$ cat config.mk
export PLATFORM = ihp-sg13g2
export DESIGN_NAME = visitor_dir_detect
export DESIGN_NICKNAME = d
export VERILOG_FILES = /design/src/rtl/visitor_dir_detect.sv
export SDC_FILE = /design/constraint.sdc
export NUM_CORES = 1
export LEC_CHECK = 0
export BUFFER_PORTS_ARGS = -buffer_cell sg13g2_buf_2
export CAP_MARGIN = 40
export CORE_AREA = 20 20 87 90
export CTS_BUF_LIST = sg13g2_buf_4 sg13g2_buf_8
export DETAILED_ROUTE_END_ITERATION = 10
export DIE_AREA = 0 0 107 110
export GPL_TIMING_DRIVEN = 0
export PLACE_DENSITY_LB_ADDON = 0.15
export SKIP_LAST_GASP = 1
export SLEW_MARGIN = 20
export SYNTH_ARGS = -nofsm -noshare
export SYNTH_HDL_FRONTEND = slang
export SYNTH_SLANG_ARGS = --single-unit
export TNS_END_PERCENT = 5
$ cat constraint.sdc
create_clock -name clk -period 1.3 [get_ports clk]
set_clock_uncertainty 0.1 [all_clocks]
set_input_delay 0.26 -clock clk [delete_from_list [all_inputs] [get_ports clk]]
set_output_delay 0.26 -clock clk [all_outputs]
set_load 0.02 [all_outputs]
$ cat src/rtl/visitor_dir_detect.sv
// visitor_dir_detect: debounced two-beam doorway direction decoder emitting inc/dec pulses
// Optional build macro VISITOR_SKIP_TOLERANT_EN lets EN1/EX1 and EN3/EX3 jump across same-cycle beam swaps.
module visitor_dir_detect #(
  parameter int DEBOUNCE_CYCLES = 4,
  parameter int TIMEOUT_CYCLES  = 1000
) (
  input  logic clk,
  input  logic rst,
  input  logic sensor_a,
  input  logic sensor_b,
  output logic inc,
  output logic dec,
  output logic busy,
  output logic fault
);
  localparam int DW = $clog2(DEBOUNCE_CYCLES + 1);
  localparam int TW = $clog2(TIMEOUT_CYCLES + 1);
  typedef enum logic [2:0] {IDLE, EN1, EN2, EN3, EX1, EX2, EX3, WAIT_CLEAR} state_t;
`ifdef VISITOR_SKIP_TOLERANT_EN
  localparam state_t EN1_SWAP = EN3;
  localparam state_t EN3_SWAP = EN1;
  localparam state_t EX1_SWAP = EX3;
  localparam state_t EX3_SWAP = EX1;
`else
  localparam state_t EN1_SWAP = WAIT_CLEAR;
  localparam state_t EN3_SWAP = WAIT_CLEAR;
  localparam state_t EX1_SWAP = WAIT_CLEAR;
  localparam state_t EX3_SWAP = WAIT_CLEAR;
`endif
  logic [1:0] w_raw;
  logic [1:0] w_f;
  state_t r_state;
  state_t w_next;
  logic [TW-1:0] r_timer;
  logic w_in_seq;
  assign w_raw = {sensor_a, sensor_b};
  // Index 1 is the outer beam A, index 0 the inner beam B, so w_f reads as {fa,fb}.
  for (genvar i = 0; i < 2; i++) begin : g_db
    logic [1:0] r_sync;
    logic [DW-1:0] r_cnt;
    logic r_lvl;
    always_ff @(posedge clk) begin
      if (rst) begin
        r_sync <= '0;
        r_cnt <= '0;
        r_lvl <= 1'b0;
      end else begin
        r_sync <= {r_sync[0], w_raw[i]};
        if (r_sync[1] == r_lvl) r_cnt <= '0;
        else if (r_cnt == DW'(DEBOUNCE_CYCLES - 1)) begin
          r_lvl <= r_sync[1];
          r_cnt <= '0;
        end else r_cnt <= r_cnt + 1'b1;
      end
    end
    assign w_f[i] = r_lvl;
  end
  assign w_in_seq = (r_state != IDLE) && (r_state != WAIT_CLEAR);
  always_comb begin
    w_next = r_state;
    case (r_state)
      IDLE:       w_next = w_f == 2'b10 ? EN1 : w_f == 2'b01 ? EX1 : w_f == 2'b11 ? WAIT_CLEAR : IDLE;
      EN1:        w_next = w_f == 2'b11 ? EN2 : w_f == 2'b00 ? IDLE : w_f == 2'b01 ? EN1_SWAP : EN1;
      EN2:        w_next = w_f == 2'b01 ? EN3 : w_f == 2'b10 ? EN1 : w_f == 2'b00 ? IDLE : EN2;
      EN3:        w_next = w_f == 2'b00 ? IDLE : w_f == 2'b11 ? EN2 : w_f == 2'b10 ? EN3_SWAP : EN3;
      EX1:        w_next = w_f == 2'b11 ? EX2 : w_f == 2'b00 ? IDLE : w_f == 2'b10 ? EX1_SWAP : EX1;
      EX2:        w_next = w_f == 2'b10 ? EX3 : w_f == 2'b01 ? EX1 : w_f == 2'b00 ? IDLE : EX2;
      EX3:        w_next = w_f == 2'b00 ? IDLE : w_f == 2'b11 ? EX2 : w_f == 2'b01 ? EX3_SWAP : EX3;
      WAIT_CLEAR: w_next = w_f == 2'b00 ? IDLE : WAIT_CLEAR;
      default:    w_next = IDLE;
    endcase
    // A stalled sequence is abandoned regardless of what the beams are doing this cycle.
    if (w_in_seq && r_timer == TW'(TIMEOUT_CYCLES - 1)) w_next = WAIT_CLEAR;
  end
  always_ff @(posedge clk) begin
    if (rst) begin
      r_state <= IDLE;
      r_timer <= '0;
      inc <= 1'b0;
      dec <= 1'b0;
      busy <= 1'b0;
      fault <= 1'b0;
    end else begin
      r_state <= w_next;
      r_timer <= w_in_seq ? r_timer + 1'b1 : '0;
      inc <= (r_state == EN3) && (w_next == IDLE);
      dec <= (r_state == EX3) && (w_next == IDLE);
      busy <= w_next != IDLE;
      fault <= w_next == WAIT_CLEAR;
    end
  end
endmodule

==> results of run 1 <==
==> final cells by class <==
type	instances	area [um^2]	share of cell area, %
clock inverters	3	16.33	0.5422
tie cells	29	210.5	6.988
multi-input cells	99	978.0	32.47
repair buffers	15	128.8	4.277
clock buffers	9	130.6	4.337
plain buffers	9	105.2	3.494
inverters	4	21.77	0.7229
flip-flops and latches	29	1421	47.17
==> sequential cells by signal, summed over array words and instances (netlist names) <==
name,cells
inc,1
r_timer,10
busy,1
r_state,3
dec,1
g_db.r_cnt,6
fault,1
g_db.r_lvl,2
g_db.r_sync,4
==> per-stage QoR <==
step	util [%]	instances	instance area (um^2)	power (uW)	hold WS [ns]
final	70.25	197	3012	1708	0.09615
after global routing	70.25	197	3012	1767	0.07876
after CTS	70.04	197	3003	1723	0.08505
after detailed placement	66.27	184	2841	1254	0.1590
after global placement	64.92	176	2783	1251	0.1493
after floorplan	-	170	2729	1247	0.1464
==> timing repair <==
item	in CTS	in global routing
setup buffers	1	0
gates resized for setup	0	2
endpoints found under the setup margin	3	10
hold buffers	0	0
hold endpoints to repair	0	0
pin swaps	1	0
==> Yosys cell counts, drive strengths merged <==
cell type | number | area [um^2]
dfrbpq | 29 | 1421
nor2 | 19 | 137.9
nand2 | 11 | 79.83
buf | 9 | 105.2
a21oi | 8 | 72.58
nor3 | 7 | 63.50
o21ai | 7 | 63.50
xor2 | 7 | 101.6
nor2b | 6 | 58.06
xnor2 | 6 | 87.09
and4 | 4 | 58.06
inv | 4 | 21.77
nand2b | 4 | 36.29
nand3 | 4 | 36.29
nand4 | 4 | 43.55
a22oi | 3 | 32.55
and2 | 3 | 27.22
a221oi | 2 | 29.03
or2 | 2 | 18.14
a21o | 1 | 12.70
nand3b | 1 | 12.70
tiehi | 1 | 7.258
==> power by group through the flow <==
stage	sequential, uW	clock, uW	combinational, uW
6_report	1220	466	25.9
3_5_place_dp	1230	0	25.1
4_1_cts	1220	483	25.1
2_1_floorplan	1230	0	18.7
3_3_place_gp	1230	0	23.1
5_1_grt	1210	522	30.5
==> layer usage <==
metal / global-route usage [%] / part of all wire [%] / vias to the layer above
Metal1: - / - / 580
Metal5: 0 / 0 / -
Metal4: 0 / 3.6 / 0
Metal3: 7.580 / 45 / 26
Metal2: 11.80 / 51 / 435
==> final timing paths <==
path	slack, ns	cells past startpoint	to	start
hold / removal	0.1	2	g_db[0].r_sync[0]	sensor_b
hold reg to reg	0.16	1	g_db[1].r_sync[1]	g_db[1].r_sync[0]
setup / recovery	0.12	7	inc	r_state[2]
setup reg to reg	0.12	7	inc	r_state[2]
==> kinds of logic (layout without fill, tap and decap cells) <==
family | Yosys count | count (layout) | synth area share [%]
AND/OR/NAND/NOR | 65 | 65 | 22.63
flip-flops | 29 | 29 | 56.25
AO/OA/AOI/OAI | 21 | 21 | 8.329
XOR/XNOR | 13 | 13 | 7.472
buffers and inverters | 13 | 40 | 5.029
other | 1 | 29 | 0.2874
==> worst register-to-register path: stages (launching register included) <==
cell and delay (ns):
dfrbpq_1 0.21, buf_8 0.09, buf_1 0.14, nand3_1 0.10, nor2b_2 0.11, nand4_1 0.05
buf_4 0.11, and4_1 0.16
==> results.cfg, run 1 <==
[global_route]
antenna_found_initial = 0
grt_first_pass_wirelength_um = 5904
grt.overflow.total = 0
grt_pass1_vias = 1018
grt_max_degree = 9
grt_usage_pct = 4.743

[sta]
drv_fanout = 0
fin_ws_ns = 0.1220
hold_viol = 0
slew_headroom_pct = 92.47
tightest_slew_ns = 0.1888
fin_crit_ns = 1.178
max_freq_mhz = 848.9
finalSetupTns_ns = 0
drv_slew = 0
min_period_over_period_pct = 90.62
setup_viol = 0
rsz0062_at_grt = no

[drt]
drtAntennaViolNets = 0
wl_um = 3425
dr_wl_metal4_um = 125
wl_per_cell_um = 17.39
drt_pass1_iterations = 4
drc_errors = 0
wl_metal3_um = 1547
via_per_inst = 5.284
wl_metal2_um = 1753
vias = 1041
drt_iter0_markers = 65

[worst_setup_path]
cp.required_ns = 1.30
startpoint_type = flip-flop
crit_buf_inv = 3
critical-path-max-stage-delay_ns = 0.21
crit_family = simple AND/OR/NAND/NOR gates
worst-setup-path-type = flip-flop to flip-flop
worstPathMaxFanout = 8
crit_arrival_ns = 1.18
path_cells = buf_8 > buf_1 > nand3_1 > nor2b_2 > nand4_1 > buf_4 > and4_1
cp_slowest_cell = dfrbpq_1
end_kind = flip-flop

[place]
portBuffers = 6
dpl_worst_slack_ns = -0.03688
gp_congestion = 0.4845
dp_hpwl_um = 2597

[clock_network]
cts.clk_slew.worst_paths_ns = 0.04
root_buffer = buf_4
numCtsBuffers = 9
clk_path_buf_depth = 2
clk_latency_ns = 0.21
htree_levels = 3
tritoncts = done
clkSinkCount = 29

[power]
internal_power_uw = 1481
power_density_mw_per_mm2 = 567.1
p_clk_share_pct = 27.3
max-vdd-ir-drop_v = 0.005165
p_seq_share_pct = 71.2
p_leak_uw = 0.09424
power_switching_uw = 226.8
swShare_pct = 13.28
p_comb_share_pct = 1.5

[yosys]
synthesis.area_mm2 = 0.002526
ys_ff_latch = 29
ys_seq_area_share_pct = 56.25
yosys_warnings = 1
synth_area_per_cell_um2 = 17.79
syn_inst = 142
synth_cell_types = 25

[floorplanning]
start_util_pct = 58.91
core_area_mm2 = 0.004287
die_x_um = 107
taps = 0
rows = 17
ios = 8
die-area_mm2 = 0.01177
die_h_um = 110

[final_layout]
fillers = 202
num_antenna_cells = 0
drive_above_1_share_pct = 11.17
final_nets = 200
final_cell_mix = dfrbpq_1, tiehi, nor2_1, buf_1
syn2layout_area_growth_pct = 19.25

[run]
drv_cap = 0

[run_status]
outcome = finished clean

[hold_path]
worstHoldPathType = input pin to flip-flop
(Power assumes the default switching activity.)
==> run 2: changes to the inputs <==
Settings changed: PLACE_DENSITY from default to 0.85, PLACE_DENSITY_LB_ADDON 0.15 to default, SETUP_SLACK_MARGIN from default to 0.3.
==> results.cfg, run 2 (synthesized netlist as in run 1, its figures left out) <==
[run_status]
outcome = finished clean

[clock_network]
cts.clk_slew.worst_paths_ns = 0.04
htree_levels = 3
clk_latency_ns = 0.21
numCtsBuffers = 9
clkSinkCount = 29
clk_path_buf_depth = 2
root_buffer = buf_4
tritoncts = done

[worst_setup_path]
cp.required_ns = 1.29
end_kind = flip-flop
worstPathMaxFanout = 8
startpoint_type = flip-flop
rr_startpoint = r_state[0]
worst-setup-path-type = flip-flop to flip-flop
r2r_slack_ns = 0.20
crit_arrival_ns = 1.08
r2r_cells = 7
r2r_end = dec

[sta]
finalSetupTns_ns = 0
rsz0062_at_grt = yes
fin_crit_ns = 1.095
hold_viol = 0
drv_fanout = 0
fin_ws_ns = 0.2045
max_freq_mhz = 912.8
setup_viol = 0
tightest_slew_ns = 0.1929
fin_hold_ws_ns = 0.1062
drv_slew = 0
min_period_over_period_pct = 84.27
slew_headroom_pct = 92.31

[drt]
drtAntennaViolNets = 0
vias = 1187
wl_per_cell_um = 20.63
wl_um = 4230
via_per_inst = 5.790
drt_pass1_iterations = 4
drc_errors = 0
wl_metal2_um = 2380
wl_metal3_um = 1567
drt_iter0_markers = 87
dr_wl_metal4_um = 237

[global_route]
use_metal2_pct = 13.44
grtUsagemetal3_pct = 7.134
antenna_found_initial = 0
grt_usage_pct = 4.984
grt_first_pass_wirelength_um = 6393
grt.overflow.total = 0
grt_pass1_vias = 1074
grt-busiest-layer = Metal2
grt_max_degree = 9
use_metal4_pct = 0

[place]
dp_hpwl_um = 2763
portBuffers = 6
dpl_worst_slack_ns = -0.1022
dp.cells = 184
gp_congestion = 0.4730

[floorplanning]
core_area_mm2 = 0.004287
taps = 0
start_util_pct = 58.91
die_h_um = 110
ios = 8
die-area_mm2 = 0.01177
rows = 17
die_x_um = 107

[hold_path]
timing.hold.worst_endpoint = g_db[0].r_sync[0]
min_from = sensor_b
hold_depth = 2
worstHoldPathType = input pin to flip-flop

[final_layout]
drive_above_1_share_pct = 22.93
post-route-util_pct = 76.13
syn2layout_area_growth_pct = 29.24
final_cells = 205
num_antenna_cells = 0
final_nets = 208
fillers = 157
reg.largest.list = r_timer x10, g_db.r_cnt x6, g_db.r_sync x4
final_cell_mix = tiehi, dfrbpq_1, nor2_1, buf_1, buf_4
largest-register = r_timer
largest_reg_flops = 10
final_common_cell = tiehi

[power]
p_leak_uw = 0.09191
power_density_mw_per_mm2 = 528.7
max-vdd-ir-drop_v = 0.004890

[run]
drv_cap = 0
[run 2: changes by cell type in the layout (fill, tap and decap cells not counted), moves of 2 or more]
| cell | delta |
|---|---|
| a21oi_1 | -4 |
| dfrbpq_1 | -9 |
| buf_2 | +3 |
| buf_16 | +2 |
| buf_8 | +4 |
| dfrbpq_2 | +9 |
| a21oi_2 | +4 |
[run 2: worst max-delay path by stage]
stage | startpoint | endpoint | slack (ns)
after global routing | r_state[2] | r_state[0] | 0.14
after detailed placement | r_state[1] | inc | -0.10
after global placement | r_state[0] | inc | 0.13
after CTS | r_state[0] | inc | 0.27
final | r_state[0] | dec | 0.20
after floorplan | r_state[2] | inc | 0.29
[run 2: critical path: stages (launching register included)]
cell	delay [ns]
dfrbpq_2	0.20
buf_8	0.08
buf_16	0.07
nor3_2	0.13
nor2b_2	0.07
nand4_1	0.06
buf_4	0.13
and4_1	0.14
[run 2: final cells by class]
cell class	count	area [um^2]	area share, %
repair buffers	23	304.8	9.339
tie cells	29	210.5	6.448
multi-input cells	99	1007	30.85
clock inverters	3	16.33	0.5003
flip-flops and latches	29	1437	44.02
clock buffers	9	130.6	4.002
plain buffers	9	134.3	4.113
inverters	4	23.59	0.7226
[run 2: power breakdown]
group | switching (uW) | internal (uW)
sequential | 2.04 | 1210
combinational | 19.5 | 8.40
clock | 222 | 260
[run 2: per-stage QoR]
stage | power [uW] | cell area (um^2)
4_1_cts | 1727 | 3186
3_3_place_gp | 1251 | 2783
3_5_place_dp | 1254 | 2841
2_1_floorplan | 1247 | 2729
5_1_grt | 1783 | 3264
6_report | 1726 | 3264
[run 2: timing repair]
item                                    CTS  global route
cloned                                    0             0
endpoints found under the setup margin   18            21
resized for setup                        29            10
pin swaps                                 7             3
setup buffers                             6             3
hold buffers                              0             0
endpoints found under the hold margin     0             0
[run 2: per-layer routing]
| metal | up-vias | share of wire (%) |
|---|---|---|
| Metal1 | 596 | - |
| Metal2 | 515 | 56 |
| Metal3 | 68 | 37 |
| Metal4 | 8 | 5.6 |
| Metal5 | - | 1.1 |
==> run 3: changes to the inputs <==
Clock period 1.3 ns to 1.1 ns, I/O delays scaled along.
==> results.cfg, run 3 (synthesized netlist as in run 1, its figures left out) <==
[worst_setup_path]
cp.required_ns = 1.08
worstPathMaxFanout = 5
startpoint_type = flip-flop
crit_buf_inv = 3
cp_slowest_cell = dfrbpq_2
path_cells = buf_8 > buf_16 > buf_1 > or2_1 > o21ai_1 > a221oi_1 > a21oi_1
worst-setup-path-type = flip-flop to flip-flop
critical-path-max-stage-delay_ns = 0.20
crit_arrival_ns = 1.09
crit_family = compound AO/OA/AOI/OAI gates
end_kind = flip-flop

[sta]
slew_headroom_pct = 92.18
drv_fanout = 0
hold_viol = 0
max_freq_mhz = 897.5
finalSetupTns_ns = -0.01709
fin_crit_ns = 1.114
min_period_over_period_pct = 101.3
tightest_slew_ns = 0.1961
setup_viol = 2
rsz0062_at_grt = yes
fin_ws_ns = -0.01426
drv_slew = 0

[global_route]
grt_max_degree = 9
grt_first_pass_wirelength_um = 7257
grt_usage_pct = 5.599
use_metal2_pct = 14.21
grt_pass1_vias = 1248
grtUsagemetal3_pct = 7.866
grt.overflow.total = 0
use_metal4_pct = 1.083
antenna_found_initial = 0
grt-busiest-layer = Metal2

[place]
portBuffers = 6
dp_hpwl_um = 2693
gp_congestion = 0.4814
dpl_cell_area_mm2 = 0.002845
dp.cells = 184

[hold_path]
worstHoldPathType = input pin to flip-flop

[final_layout]
multi_input_area_um2 = 996.1
regArea_mm2 = 0.001435
final_nets = 218
largest_reg_flops = 10
final_cell_mix = tiehi, buf_1, dfrbpq_1, nor2_1
post-route-util_pct = 78.67
reg.largest.list = r_timer x10, g_db.r_cnt x6, g_db.r_sync x4
final_cells = 219
num_antenna_cells = 0
final_common_cell = tiehi
syn2layout_area_growth_pct = 33.55
largest-register = r_timer
stdcell_area_mm2 = 0.003373
drive_above_1_share_pct = 19.18
fillers = 158

[floorplanning]
die_x_um = 107
ios = 8
die-area_mm2 = 0.01177
core_area_mm2 = 0.004287
die_h_um = 110
start_util_pct = 58.91
taps = 0
rows = 17

[clock_network]
clk_path_buf_depth = 2
htree_levels = 3
cts.clk_slew.worst_paths_ns = 0.04
tritoncts = done
numCtsBuffers = 9
root_buffer = buf_4
postCtsHoldBufs = 0
clk_latency_ns = 0.21
clkSinkCount = 29

[power]
p_seq_share_pct = 69.5
power_uw = 2067
power_density_mw_per_mm2 = 612.8
internal_power_uw = 1763
p_clk_share_pct = 28.9
max-vdd-ir-drop_v = 0.004872
power_switching_uw = 304.3
p_comb_share_pct = 1.6
p_leak_uw = 0.08525
swShare_pct = 14.72

[drt]
wl_um = 4698
drt_pass1_iterations = 4
drt_iter0_markers = 72
wl_per_cell_um = 21.45
via_per_inst = 5.881
drtAntennaViolNets = 0
vias = 1288
drc_errors = 0

[run_status]
outcome = finished, violations left
violations = setup timing

[run]
drv_cap = 0
-- run 3: changes by cell type in the layout (fill, tap and decap cells not counted) --
cell	delta
a21oi_1	+2
a21oi_2	-2
buf_1	+12
buf_16	+1
buf_2	-2
buf_4	-1
dfrbpq_1	+1
dfrbpq_2	-1
inv_1	+4
-- run 3: worst paths after layout --
check	depth (start not counted)	slack [ns]	endpoint	startpoint
setup / recovery	7	-0.01	fault	r_state[0]
hold / removal	2	0.06	g_db[1].r_sync[0]	sensor_a
setup reg to reg	7	-0.01	fault	r_state[0]
hold reg to reg	1	0.15	g_db[0].r_sync[1]	g_db[0].r_sync[0]
-- run 3: what timing repair did --
item | CTS | global route
resized for setup | 27 | 8
setup buffers | 13 | 6
setup endpoints to repair | 32 | 33
pin swaps | 7 | 3
cloned | 0 | 0
-- run 3: through the flow --
step	hold slack (ns)	setup slack (ns)
CTS	0.05734	0.08000
detailed placement	0.1478	-0.2229
global placement	0.1504	-0.02841
global route	0.05330	-0.06272
floorplan	0.1464	0.1228
finish	0.05780	-0.01426
-- run 3: cell type report --
cell class                      instances  area share [%]
Sequential cell                        29           42.55
Multi-Input combinational cell         99           29.53
Timing Repair Buffer                   33           12.05
Tie cell                               29           6.240
Buffer                                  9           3.927
Clock buffer                            9           3.873
Clock inverter                          7           1.130
Inverter                                4          0.6993
-- run 3: power groups by stage --
| stage | registers [uW] | logic [uW] | clock network, uW |
|---|---|---|---|
| floorplan | 1450 | 22.1 | 0 |
| global placement | 1450 | 27.1 | 0 |
| detailed placement | 1450 | 29.8 | 0 |
| CTS | 1440 | 29.9 | 603 |
| global route | 1440 | 37.8 | 656 |
| finish | 1440 | 32.4 | 598 |
-- run 3: metal layers --
metal | vias up | routed length, um
Metal1 | 621 | -
Metal2 | 570 | 2384
Metal3 | 92 | 1734
Metal4 | 5 | 563
Metal5 | - | 17
